## src/rtl/vnu_pkg.sv

```systemverilog
// Shared definitions for the serial variable-node update unit.
// Holds the default word format (Q8.8), the saturation limits for that
// word width and the controller state encoding.
package vnu_pkg;

  localparam int INT_BITS  = 8;
  localparam int FRAC_BITS = 8;
  localparam int W         = INT_BITS + FRAC_BITS;

  localparam logic [W-1:0] SAT_POS = {1'b0, {(W-1){1'b1}}};
  localparam logic [W-1:0] SAT_NEG = {1'b1, {(W-1){1'b0}}};

  typedef enum logic [1:0] {
    ST_IDLE  = 2'd0,
    ST_ACCUM = 2'd1,
    ST_EMIT  = 2'd2
  } state_t;

endpackage

```

## src/rtl/sat_adder.sv

```systemverilog
// W-bit two's complement saturating adder (combinational).
// Ports:
//   i_a, i_b : signed operands
//   o_sum    : a+b, clamped to the most positive/negative word when
//              two same-sign operands produce a result of the other sign
import vnu_pkg::*;

module sat_adder #(
  parameter int W = vnu_pkg::W
) (
  input  logic [W-1:0] i_a,
  input  logic [W-1:0] i_b,
  output logic [W-1:0] o_sum
);

  localparam logic [W-1:0] L_POS = {1'b0, {(W-1){1'b1}}};
  localparam logic [W-1:0] L_NEG = {1'b1, {(W-1){1'b0}}};

  logic [W-1:0] w_raw;
  logic         w_ovf;

  always_comb begin
    w_raw = i_a + i_b;
    w_ovf = (i_a[W-1] == i_b[W-1]) && (w_raw[W-1] != i_a[W-1]);
    o_sum = w_ovf ? (i_a[W-1] ? L_NEG : L_POS) : w_raw;
  end

endmodule

```

## src/rtl/sat_sub.sv

```systemverilog
// W-bit two's complement saturating subtractor (combinational).
// Ports:
//   i_a    : minuend
//   i_b    : subtrahend (the most negative word is handled without wrap)
//   o_diff : a-b, clamped to the most positive/negative word
import vnu_pkg::*;

module sat_sub #(
  parameter int W = vnu_pkg::W
) (
  input  logic [W-1:0] i_a,
  input  logic [W-1:0] i_b,
  output logic [W-1:0] o_diff
);

  localparam logic [W-1:0] L_POS = {1'b0, {(W-1){1'b1}}};
  localparam logic [W-1:0] L_NEG = {1'b1, {(W-1){1'b0}}};

  logic [W:0] w_wide;

  // One guard bit makes the true difference exact; the top two bits
  // disagreeing means it does not fit in W bits.
  always_comb begin
    w_wide = {i_a[W-1], i_a} - {i_b[W-1], i_b};
    if (w_wide[W] != w_wide[W-1]) begin
      o_diff = w_wide[W] ? L_NEG : L_POS;
    end else begin
      o_diff = w_wide[W-1:0];
    end
  end

endmodule

```

## src/rtl/vnu_serial.sv

```systemverilog
// Serial variable-node update unit for the min-sum LDPC decoder.
// Takes one channel LLR then up to MAX_DEG check-to-variable messages,
// accumulates them with saturation, then emits one extrinsic message
// per edge (total minus that edge's message) plus the hard decision.
//
// Ports:
//   i_clk, i_rst        : clock, synchronous active-high reset
//   i_llr_in/_valid     : channel LLR, accepted only in IDLE
//   i_msg_in/_valid/_last : C2V messages, accepted only in ACCUM
//   o_in_ready          : shared input ready (IDLE and ACCUM)
//   o_ext_out/_valid/_last, i_ext_ready : extrinsic output stream
//   o_hard_bit          : sign of the node total, valid with o_ext_valid
//   o_deg_err           : sticky, MAX_DEG messages seen without last
//
// state    | meaning
// ---------+-----------------------------------------------------
// ST_IDLE  | waiting for the channel LLR of the next node
// ST_ACCUM | collecting C2V messages into buf and the running total
// ST_EMIT  | streaming total - buf[idx] for idx = 0 .. deg-1
import vnu_pkg::*;

module vnu_serial #(
  parameter int INT     = vnu_pkg::INT_BITS,
  parameter int FRAC    = vnu_pkg::FRAC_BITS,
  parameter int MAX_DEG = 8
) (
  input  logic                  i_clk,
  input  logic                  i_rst,
  input  logic [INT+FRAC-1:0]   i_llr_in,
  input  logic                  i_llr_valid,
  input  logic [INT+FRAC-1:0]   i_msg_in,
  input  logic                  i_msg_valid,
  input  logic                  i_msg_last,
  output logic                  o_in_ready,
  output logic [INT+FRAC-1:0]   o_ext_out,
  output logic                  o_ext_valid,
  output logic                  o_ext_last,
  input  logic                  i_ext_ready,
  output logic                  o_hard_bit,
  output logic                  o_deg_err
);

  localparam int WL = INT + FRAC;
  localparam int CW = $clog2(MAX_DEG + 1);
  localparam int IW = (MAX_DEG > 1) ? $clog2(MAX_DEG) : 1;

  state_t          r_state;
  state_t          w_state_nxt;

  logic [WL-1:0]   r_buf [MAX_DEG];
  logic [WL-1:0]   r_total;
  logic [CW-1:0]   r_cnt;
  logic [CW-1:0]   r_idx;
  logic [CW-1:0]   r_deg;
  logic            r_deg_err;

  logic            w_acc_llr;
  logic            w_acc_msg;
  logic [CW-1:0]   w_cnt_inc;
  logic            w_deg_full;
  logic            w_ext_last;
  logic            w_ext_hs;
  logic [WL-1:0]   w_sum;
  logic [WL-1:0]   w_diff;
  logic [WL-1:0]   w_buf_sel;

  assign w_acc_llr  = (r_state == ST_IDLE)  && i_llr_valid;
  assign w_acc_msg  = (r_state == ST_ACCUM) && i_msg_valid;
  assign w_cnt_inc  = r_cnt + CW'(1);
  assign w_deg_full = (w_cnt_inc == CW'(MAX_DEG));
  assign w_ext_last = (r_idx == (r_deg - CW'(1)));
  assign w_ext_hs   = (r_state == ST_EMIT) && i_ext_ready;
  assign w_buf_sel  = r_buf[r_idx[IW-1:0]];

  sat_adder #(.W(WL)) u_sat_adder (
    .i_a   (r_total),
    .i_b   (i_msg_in),
    .o_sum (w_sum)
  );

  sat_sub #(.W(WL)) u_sat_sub (
    .i_a    (r_total),
    .i_b    (w_buf_sel),
    .o_diff (w_diff)
  );

  // State register
  always_ff @(posedge i_clk) begin
    if (i_rst) begin
      r_state <= ST_IDLE;
    end else begin
      r_state <= w_state_nxt;
    end
  end

  // Next-state logic
  always_comb begin
    w_state_nxt = r_state;
    case (r_state)
      ST_IDLE: begin
        if (w_acc_llr) w_state_nxt = ST_ACCUM;
      end
      ST_ACCUM: begin
        if (w_acc_msg && (i_msg_last || w_deg_full)) w_state_nxt = ST_EMIT;
      end
      ST_EMIT: begin
        if (w_ext_hs && w_ext_last) w_state_nxt = ST_IDLE;
      end
      default: w_state_nxt = ST_IDLE;
    endcase
  end

  // Outputs: registers only, gated so they read zero outside EMIT.
  always_comb begin
    o_in_ready  = 1'b0;
    o_ext_valid = 1'b0;
    o_ext_out   = '0;
    o_ext_last  = 1'b0;
    o_hard_bit  = 1'b0;
    o_deg_err   = r_deg_err;
    case (r_state)
      ST_IDLE, ST_ACCUM: o_in_ready = 1'b1;
      ST_EMIT: begin
        o_ext_valid = 1'b1;
        o_ext_out   = w_diff;
        o_ext_last  = w_ext_last;
        o_hard_bit  = r_total[WL-1];
      end
      default: o_in_ready = 1'b0;
    endcase
  end

  // Node datapath
  always_ff @(posedge i_clk) begin
    if (i_rst) begin
      r_total   <= '0;
      r_cnt     <= '0;
      r_idx     <= '0;
      r_deg     <= '0;
      r_deg_err <= 1'b0;
    end else begin
      if (w_acc_llr) begin
        r_total <= i_llr_in;
        r_cnt   <= '0;
      end
      if (w_acc_msg) begin
        r_total <= w_sum;
        r_cnt   <= w_cnt_inc;
        if (i_msg_last) begin
          r_deg <= w_cnt_inc;
          r_idx <= '0;
        end else if (w_deg_full) begin
          r_deg_err <= 1'b1;
          r_deg     <= CW'(MAX_DEG);
          r_idx     <= '0;
        end
      end
      if (w_ext_hs) begin
        r_idx <= r_idx + CW'(1);
      end
    end
  end

  // Message store needs no reset: entries are always written before read.
  always_ff @(posedge i_clk) begin
    if (w_acc_msg) begin
      r_buf[r_cnt[IW-1:0]] <= i_msg_in;
    end
  end

endmodule
```

## config.mk

```make
export PLATFORM = asap7
export DESIGN_NAME = vnu_serial
export DESIGN_NICKNAME = d
export VERILOG_FILES = /design/src/rtl/vnu_pkg.sv /design/src/rtl/sat_adder.sv /design/src/rtl/sat_sub.sv /design/src/rtl/vnu_serial.sv
export SDC_FILE = /design/constraint.sdc
export NUM_CORES = 1
export LEC_CHECK = 0
export ABC_AREA = 1
export BUFFER_PORTS_ARGS = -buffer_cell BUFx2_ASAP7_75t_R
export CAP_MARGIN = 10
export CORE_MARGIN = 1
export CORE_UTILIZATION = 50
export CORNER = BC
export DETAILED_ROUTE_END_ITERATION = 7
export HOLD_SLACK_MARGIN = 12.0
export PLACE_DENSITY = 0.74
export SYNTH_ARGS = -nofsm -noshare
export SYNTH_HDL_FRONTEND = slang
export SYNTH_HIERARCHICAL = 1
export SYNTH_MINIMUM_KEEP_SIZE = 0
export SYNTH_SLANG_ARGS = --single-unit
```

## constraint.sdc

```tcl
# times in ps, capacitances in fF
create_clock -name i_clk -period 1010 [get_ports i_clk]
set_input_delay 202 -clock i_clk [delete_from_list [all_inputs] [get_ports i_clk]]
set_output_delay 202 -clock i_clk [all_outputs]
set_load 5 [all_outputs]
```

==> qor.yml, run 1 <==
run_status:
  run_status: "complete, no violations"
power:
  vdd_drop_max_mv: 2.047
  powerDensity_nw_per_um2: 5054
  leakage_nw: 109.5
yosys:
  yosysSeqAreaShare_pct: 31.49
  synth.distinct_cells: 36
  synth_top_cell_area_share_pct: 31.49
  yosysMostFrequentCell: "NAND2x1"
  synthTopCellsByCount: "NAND2x1, AO21x1, DFFHQNx1, OA21x2, INVx1"
  ys_ff_latch: 162
  syn-cell-area_um2: 150.0
  synth_top_cells_by_area: "DFFHQNx1, NAND2x1, OA21x2, AO21x1, OAI21x1"
  synth-async-reset-ratio_pct: 0
  avgSynthCellArea_um2: 0.1214
  yosys.area.top_type: "DFFHQNx1"
  yosys_warnings: 34
  synth_flop_cell: "DFFHQNx1"
  syn_nets: 1277
  synth_cells: 1236
final_layout:
  n_fill_cell: 1549
  layout-drive-gt1-share_pct: 28.52
  finalNetCount: 1294
  syn_to_final_growth_pct: 6.842
  antenna_cells: 0
route:
  dr_total_vias: 10211
  ant_nets: 0
  drt-total-wl_um: 2936
  wire_per_inst_um: 2.109
  viasPerCell: 7.335
  first_pass_iters: 4
  drtIter0Drc: 149
  drc: 0
hold_path:
  hold_class: "reg -> reg"
sta:
  finalMaxSlewViolations: 0
  finalCritPeriodShare_pct: 81.24
  skew_ps: 6.755
  min_period_ps: 820.5
  whs_ps: 44.55
  setup_slack_ps: 189.5
  rsz0062_at_grt: "no"
  finalHoldViolCount: 0
  fmax_ghz: 1.219
  max_slew.worst_pin.slew_ps: 245.8
  slew_headroom_pct: 23.20
  finalSetupTns_ps: 0
  finalSetupViolCount: 0
setup_path:
  required_ps: 808
  crit_path_start_kind: "flop"
  cp_max_fo: 33
  crit_type: "reg -> out"
  worst-path-buf-inv: 4
  max_stage_delay_ps: 87
  crit_family: "buffers and inverters"
  cpMostUsedCell: "OAI21x1"
  worstPathCellList: "BUFx3, INVx1, AO21x1, AO21x1, AO21x1, NAND2x1, XOR2x2, NOR2x2, NAND2x1, NOR2x1, OA21x2, OAI21x1, AOI21x1, OAI21x1, FAx1, NOR2x1, INVx1, OAI21x1, OAI21x1, AND3x1, BUFx2"
  timing.critical_path.arrival_ps: 618
  slowest_stage: "INVx1"
  end_kind: "primary output"
placed_design:
  post-place-ws_ps: 266.7
  dp_hpwl_um: 2074
  io_buffers: 58
  place.gp.congestion: 0.5800
clock_network:
  clock_path_buffers: 2
  tritoncts: "done"
  ctsResizeCount: 0
  cts.reportedPaths.clkPinSlew_ps: 15
  htreeDepth: 4
  clock-sinks: 162
  numCtsBuffers: 17
  cts-root-buf: "BUFx4"
  post-cts-setup-buffers: 0
  clock_latency_ps: 66
  cts_hold_buffers: 0
floorplanning:
  die_w_um: 19.32
  io_pins: 59
  std_cell_rows: 63
  design.die.area_um2: 373.3
  die_h_um: 19.32
  core-area_um2: 293.9
  initial_core_util_pct: 51.04
global_route:
  grt_pass1_wl_um: 4625
  grt_pass1_vias: 9234
  grt_max_degree: 65
  grt.total_usage_pct: 9.734
  gr-total-overflow: 0
flow_run:
  cap_violations: 0
[sequential cells by signal, indices dropped and copies added, names as in the netlist, named ones only]
name / count
o_deg_err: 1
r_buf: 128
r_cnt: 4
r_deg: 4
r_idx: 4
r_state: 2
r_total: 16
[placed cells by master, fill, tap and decap left out, types with 4 or more instances in the layout]
| cell | count |
|---|---|
| AOI21x1 | 56 |
| INVx1 | 92 |
| INVx8 | 4 |
| BUFx2 | 58 |
| NOR2x2 | 7 |
| NOR2x1 | 66 |
| NAND2x1 | 229 |
| AO21x1 | 180 |
| OA21x2 | 158 |
| AND2x2 | 19 |
| OAI21x1 | 71 |
| NAND3x1 | 6 |
| BUFx10 | 16 |
| DFFHQNx1 | 162 |
| INVx2 | 5 |
| XOR2x2 | 40 |
| XNOR2x2 | 22 |
| AND3x1 | 24 |
| NAND2x2 | 6 |
[kinds of logic after synthesis]
kind of cell / count (synthesis) / synth area share, %
adders and majority gates: 6 / 0.6706
buffers and inverters: 161 / 6.424
xor gates and xnor gates: 66 / 7.095
and+or+nand+nor: 367 / 22.38
AOI/OAI and AO/OA: 474 / 31.94
DFF: 162 / 31.49
[layer usage]
layer  up-vias  track usage (%)  wire, µm
M1        4105                -         -
M2        5612            24.30      1237
M3         444            19.15      1403
M4          50            2.216       237
M5           0            1.685        58
M6           0                0         0
M7           -                0         0
[worst register-to-register path: stages, from the launching register on]
cell and delay, ps:
DFFHQNx1 89, NOR2x2 29, NAND2x2 50, INVx1 77, NAND2x1 129, OA21x2 51
[path summary, 6_finish.rpt]
| check | startpoint | endpoint | slack, ps | cells after the start |
|---|---|---|---|---|
| max | flop | o_ext_out[13] | 190 | 21 |
| min | r_buf[3][9] | r_buf[3][9] | 45 | 2 |
| max reg2reg | r_state[0] | r_buf[7][12] | 572 | 5 |
| min reg2reg | r_buf[3][9] | r_buf[3][9] | 45 | 2 |
[per-stage QoR]
step / instance area, µm² / cells / utilization [%] / total power, mW
floorplan: 150.0 / 1236 / - / 0.5240
global placement: 152.9 / 1360 / 52.03 / 0.5493
detailed placement: 152.9 / 1360 / 52.03 / 0.5507
CTS: 160.3 / 1392 / 54.53 / 0.8121
global route: 160.3 / 1392 / 54.53 / 0.8316
finish: 160.3 / 1392 / 54.53 / 0.8101
[where the power goes]
group	leakage [nW]	switching [mW]	internal, mW	total [mW]
Sequential	21.9	0.0120	0.270	0.282
Clock	6.04	0.121	0.146	0.268
Combinational	81.6	0.138	0.122	0.261
[cell type report]
cell class / instances / area, µm² / area share (%)
repair buffers: 61 / 4.491 / 2.802
well taps: 126 / 3.674 / 2.292
flip-flops and latches: 162 / 47.24 / 29.47
multi-input cells: 913 / 93.14 / 58.11
inverters: 98 / 4.403 / 2.747
clock inverters: 12 / 2.654 / 1.656
clock buffers: 20 / 4.680 / 2.920
No activity file was read; power rests on OpenSTA's default activity.
==> inputs of run 2 (changes only) <==
Settings changed: ABC_AREA 1 to 0, PLACE_DENSITY 0.74 to 0.77.
Clock period 1010 ps to 750 ps, I/O delays scaled along.
==> run 2 against run 1 <==
Net effect:
- flip-flop and latch count unchanged
- register-to-register slack got worse by 250 ps
- final cell count decreased by 6.0%
- combinational power up 74%
- critical path type unchanged
- synthesized cell count down 6.1%
- largest cell class unchanged
- sequential power up 45%
- via count down 1.8%
==> qor.yml, run 2 <==
run_status:
  run_status: "complete, no violations"
route:
  drtIter0Drc: 175  # +17%
  wire_per_inst_um: 2.164  # +2.6%
  viasPerCell: 7.658  # +4.4%
  drt-m2-wl_um: 1128  # -8.8%
  dr_total_vias: 10024  # -1.8%
  wl_m3_um: 1393  # -0.71%
  route.m4.wl_um: 245  # +3.4%
  ant_nets: 0  # unchanged
  first_pass_iters: 4  # unchanged
  drt-total-wl_um: 2833  # -3.5%
  drc: 0  # unchanged
floorplanning:
  die_w_um: 18.89  # -2.2%
  std_cell_rows: 62  # -1.6%
  initial_core_util_pct: 50.57  # -0.46 points
  die_h_um: 18.89  # -2.2%
  core-area_um2: 282.0  # -4.0%
  io_pins: 59  # unchanged
  design.die.area_um2: 356.8  # -4.4%
yosys:
  yosysMostFrequentCell: "DFFHQNx1"
  synth_flop_cell: "DFFHQNx1"
  synth_cells: 1160  # -6.1%
  avgSynthCellArea_um2: 0.1230  # +1.3%
  syn-cell-area_um2: 142.6  # -4.9%
  yosys.area.top_type: "DFFHQNx1"
  ys_ff_latch: 162  # unchanged
  synth_top_cell_area_share_pct: 33.12  # +1.6 points
  synthTopCellsByCount: "DFFHQNx1, AO21x1, INVx1, NAND2x1, OA21x2"
  synth_top_cells_by_area: "DFFHQNx1, AO21x1, OA211x2, NAND2x1, OA21x2"
  yosys_warnings: 34  # unchanged
  syn_nets: 1201  # -6.0%
  synth-async-reset-ratio_pct: 0  # unchanged
  synth.distinct_cells: 46  # +28%
  yosysSeqAreaShare_pct: 33.12  # +1.6 points
final_layout:
  n_fill_cell: 1474  # -4.8%
  final_common_cell: "DFFHQNx1"
  post-route-cell-area_um2: 152.0  # -5.1%
  finalNetCount: 1213  # -6.3%
  layout-drive-gt1-share_pct: 37.64  # +9.1 points
  final_cell_mix: "DFFHQNx1, AO21x1, INVx1"
  syn_to_final_growth_pct: 6.593
  largest_register_ffs: 128  # unchanged
  antenna_cells: 0  # unchanged
  finish.utilization_pct: 53.91  # -0.62 points
power:
  leakage_nw: 104.2  # -4.8%
  total_power_mw: 1.205  # +49%
  powerDensity_nw_per_um2: 7924  # +57%
  vdd_drop_max_mv: 2.692  # +32%
placed_design:
  place_area_um2: 145.0  # -5.2%
  dp_hpwl_um: 1941  # -6.4%
  place.gp.congestion: 0.5695  # -1.8%
  io_buffers: 58  # unchanged
  post-place-ws_ps: 82.84  # -183.8 ps
global_route:
  grt_pass1_wl_um: 4451  # -3.8%
  grt_max_degree: 81  # +25%
  grt.total_usage_pct: 9.561  # -0.17 points
  gr-total-overflow: 0  # unchanged
  grt_pass1_vias: 8965  # -2.9%
hold_path:
  hold_class: "reg -> reg"
clock_network:
  clock-sinks: 162  # unchanged
  cts-root-buf: "BUFx4"
  cts.reportedPaths.clkPinSlew_ps: 13  # about the same
  numCtsBuffers: 17  # unchanged
  tritoncts: "done"
  htreeDepth: 4  # unchanged
  clock_latency_ps: 64  # -2 ps
  cts_hold_buffers: 0  # unchanged
  post-cts-setup-buffers: 0  # unchanged
  clock_path_buffers: 2  # unchanged
  ctsResizeCount: 0  # unchanged
setup_path:
  r2r_start: "r_state[1]"
  r2r_cells: 5  # unchanged
  worstSetupEndpoint: "o_ext_out[13]"
  timing.critical_path.arrival_ps: 571  # -47 ps
  r2r_end: "r_buf[3][7]"
  reg2reg_setup_slack_ps: 325  # -247 ps
  end_kind: "primary output"
  required_ps: 600  # -208 ps
  crit_path_start_kind: "flop"
  cp_max_fo: 64  # +94%
  crit_type: "reg -> out"
sta:
  setup_slack_ps: 28.84  # -160.7 ps
  finalSetupTns_ps: 0  # unchanged
  finalMaxSlewViolations: 0  # unchanged
  fmax_ghz: 1.387
  min_period_ps: 721.2
  skew_ps: 5.030  # -1.725 ps
  rsz0062_at_grt: "no"
  finalCritPeriodShare_pct: 96.16
  finalSetupViolCount: 0  # unchanged
  slew_headroom_pct: 28.50  # +5.3 points
  finalHoldViolCount: 0  # unchanged
  max_slew.worst_pin.slew_ps: 228.8  # -16.96 ps
flow_run:
  cap_violations: 0  # unchanged
-- run 2: metal layers --
layer | vias up | track usage, % | share of wire (%)
M1 | 3946 | - | -
M2 | 5507 | 22.70 | 40
M3 | 510 | 19.36 | 49
M4 | 61 | 1.933 | 8.6
M5 | 0 | 2.464 | 2.3
M6 | 0 | 0 | 0
M7 | - | 0 | 0
-- run 2: worst min path at each step --
stage / depth (start not counted) / slack, ps / from / endpoint
after floorplan: 2 / 44 / r_buf[7][0] / r_buf[7][0]
after global placement: 2 / 45 / r_buf[7][1] / r_buf[7][1]
after detailed placement: 2 / 45 / r_buf[7][10] / r_buf[7][10]
after CTS: 2 / 45 / r_buf[2][5] / r_buf[2][5]
after global routing: 2 / 46 / r_buf[7][8] / r_buf[7][8]
final: 2 / 45 / r_buf[3][5] / r_buf[3][5]
-- run 2: cell type report --
class	instances	area [µm²]	share of cell area, %
Tap cell	124	3.616	2.378
Clock buffer	21	4.709	3.097
Clock inverter	11	2.100	1.381
Sequential cell	162	47.25	31.08
Multi-Input combinational cell	817	84.65	55.68
Timing Repair Buffer	66	4.986	3.280
Inverter	108	4.724	3.107
-- run 2: power breakdown --
part	internal (mW)	total (mW)	switching, mW	leakage, nW
Clock	0.192	0.342	0.149	5.61
Sequential	0.380	0.410	0.0295	23.7
Combinational	0.263	0.453	0.190	75.0
Total	0.836	1.20	0.369	104
-- run 2: stage by stage --
stage / hold slack [ps] / std cells
2_1_floorplan: 43.65 / 1160
3_3_place_gp: 44.51 / 1274
3_5_place_dp: 44.75 / 1274
4_1_cts: 45.35 / 1306
5_1_grt: 46.17 / 1309
6_report: 45.17 / 1309
-- run 2: worst max-delay path, cell delays in order (launching register included) --
cell and delay (ps):
DFFHQNx1 38, BUFx3 42, OA211x2 60, OR3x1 21
OA21x2 16, XNOR2x2 26, AND3x1 22, AND4x1 24
AOI221x1 18, MAJx2 25, MAJx2 22, FAx1 51
BUFx3 22, OR2x2 29, AO21x2 23, AND3x1 12
BUFx2 19
-- run 2: logic make-up (layout without fill, tap and decap cells) --
kind of cell	count (synthesis)	count (layout)	synth area share (%)
AOI/OAI and AO/OA	383	383	28.12
adders and majority gates	24	24	2.361
and+or+nand+nor	352	352	22.27
buffers and inverters	181	206	7.533
DFF	162	162	33.12
xor gates and xnor gates	58	58	6.593
==> inputs of run 3 (changes only) <==
Settings changed: CORE_UTILIZATION 50 to 55, HOLD_SLACK_MARGIN 12.0 to 6.0, PLACE_DENSITY 0.77 to 0.83.
==> run 3 against run 2 <==
Net effect:
- die area shrank 8.2%
- worst setup slack lost 7.3 ps
- wire length grew 0.14%
- first-iteration DRC count grew 50%
- power is essentially flat
- largest cell class unchanged
- critical path type unchanged
- clock power is essentially flat
- critical path depth grew 1
- clock-buffer cell count grew 2
- combinational power is essentially flat
==> qor.yml, run 3 (same netlist as run 2, synthesis figures left out) <==
power:
  leakage_nw: 104.5  # +0.26%
  combPwrFrac_pct: 37.5  # about the same
  vdd_drop_max_mv: 3.466  # +29%
  intPower_mw: 0.8499  # +1.7%
  clkPwrFrac_pct: 28.4  # about the same
  power.share.sequential_pct: 34.0  # about the same
  p_sw_mw: 0.3549  # -3.7%
  sw_frac_of_total_pct: 29.46  # -1.1 points
  powerDensity_nw_per_um2: 7973  # +0.62%
clock_network:
  clock-sinks: 162  # unchanged
  cts-root-buf: "BUFx4"
  clock_path_buffers: 2  # unchanged
  numCtsBuffers: 17  # unchanged
  htreeDepth: 4  # unchanged
  clock_latency_ps: 62  # -2 ps
  cts_hold_buffers: 0  # unchanged
  ctsResizeCount: 0  # unchanged
  tritoncts: "done"
  cts.reportedPaths.clkPinSlew_ps: 13  # about the same
floorplanning:
  io_pins: 59  # unchanged
  die_w_um: 18.10  # -4.2%
  std_cell_rows: 59  # -4.8%
  design.die.area_um2: 327.7  # -8.2%
  die_h_um: 18.10  # -4.2%
  initial_core_util_pct: 55.83  # +5.3 points
  core-area_um2: 255.5  # -9.4%
placed_design:
  dp_hpwl_um: 1959  # +0.89%
  place.gp.congestion: 0.5904  # +3.7%
  io_buffers: 58  # unchanged
final_layout:
  final_cell_mix: "DFFHQNx1, AO21x1, INVx1"
  syn_to_final_growth_pct: 5.949
  finalNetCount: 1214  # +0.082%
  antenna_cells: 0  # unchanged
  final_common_cell: "DFFHQNx1"
  layout-drive-gt1-share_pct: 37.58  # -0.053 points
  largest_register_ffs: 128  # unchanged
setup_path:
  end_kind: "primary output"
  crit_path_start_kind: "flop"
  timing.critical_path.arrival_ps: 578  # +7 ps
  crit_type: "reg -> out"
  cp_max_fo: 16  # -75%
  required_ps: 600  # about the same
sta:
  rsz0062_at_grt: "no"
  min_period_ps: 728.5  # +7.322 ps
  slew_headroom_pct: 27.41  # -1.1 points
  finalMaxSlewViolations: 0  # unchanged
  fmax_ghz: 1.373  # -1.0%
  finalSetupTns_ps: 0  # unchanged
  finalHoldViolCount: 0  # unchanged
  finalCritPeriodShare_pct: 97.13  # +0.98 points
  max_slew.worst_pin.slew_ps: 232.3  # +3.502 ps
  whs_ps: 45.39  # +0.2176 ps
  skew_ps: 3.711  # -1.319 ps
  finalSetupViolCount: 0  # unchanged
run_status:
  run_status: "complete, no violations"
route:
  viasPerCell: 7.776  # +1.5%
  ant_nets: 0  # unchanged
  drt-total-wl_um: 2837  # +0.14%
  wire_per_inst_um: 2.179  # +0.68%
  first_pass_iters: 4  # unchanged
  drc: 0  # unchanged
  dr_total_vias: 10124  # +1.0%
  drtIter0Drc: 263  # +50%
global_route:
  grt_max_degree: 65  # -20%
  grt_pass1_wl_um: 4443  # -0.18%
  grt.total_usage_pct: 10.46  # +0.90 points
  grt_pass1_vias: 9027  # +0.69%
  gr-total-overflow: 0  # unchanged
hold_path:
  hold_class: "reg -> reg"
flow_run:
  cap_violations: 0  # unchanged
## run 3: cell types whose count changed in the layout (fill, tap and decap cells not counted)
cell / change
INVx5: +4
INVx6: -4
CKINVDCx6p67: -3
BUFx12: -2
BUFx24: +2
BUFx2: +1
BUFx3: +1
BUFx4f: +1
CKINVDCx5p33: -1
## run 3: power by group through the flow
stage	Sequential (mW)	Combinational, mW	Clock (mW)
floorplan	0.416	0.406	0
global placement	0.420	0.440	0
detailed placement	0.420	0.445	0
CTS	0.410	0.446	0.343
global route	0.412	0.469	0.353
finish	0.410	0.452	0.343
## run 3: area by class of cell
cell class | count | area, µm²
sequential | 162 | 47.25
inverter | 108 | 4.724
timing repair buffer | 67 | 5.074
tap | 118 | 3.441
clock buffer | 23 | 5.307
fill | 1341 | 104.4
multi-input combinational | 817 | 84.65
clock inverter | 7 | 0.6707
## run 3: critical path, stage by stage (launching register included)
cell and delay (ps):
DFFHQNx2 65, INVx1 46, OA211x2 46, AO21x1 16, OA21x2 19, XNOR2x1 21
AND2x2 21, OA211x2 29, OR3x1 24, AOI221x1 18, MAJx2 21, MAJx2 19
FAx1 56, BUFx3 24, AND2x2 26, OA21x2 21, AND3x1 17, BUFx2 20
## run 3: timing repair
action | in CTS | in global routing
hold endpoints to repair | 0 | 0
endpoints found under the setup margin | 0 | 13
setup buffers | 0 | 2
## run 3: through the flow
stage | power (mW) | instances | utilization (%) | area [µm²] | setup WS (ps)
finish | 1.205 | 1302 | 59.15 | 151.1 | 21.51
global route | 1.234 | 1302 | 59.15 | 151.1 | 4.773
CTS | 1.199 | 1300 | 59.08 | 150.9 | 9.519
detailed placement | 0.8649 | 1270 | 56.74 | 145.0 | 76.83
global placement | 0.8601 | 1270 | 56.74 | 145.0 | 83.20
floorplan | 0.8221 | 1160 | - | 142.6 | 122.7
## run 3: path summary, 6_finish.rpt
| kind | from | end | slack [ps] | cells after the start |
|---|---|---|---|---|
| max | flop | o_ext_out[4] | 22 | 17 |
| min | r_buf[2][6] | r_buf[2][6] | 45 | 2 |
| max reg2reg | r_state[1] | r_buf[3][9] | 322 | 5 |
| min reg2reg | r_buf[2][6] | r_buf[2][6] | 45 | 2 |
## run 3: metal layers
metal / wire length, µm / vias up / GRT usage (%)
M7: 0 / - / 0
M6: 0 / 0 / 0
M5: 45 / 0 / 1.681
M4: 295 / 68 / 2.337
M3: 1430 / 599 / 21.94
M2: 1065 / 5511 / 24.71
M1: - / 3946 / -
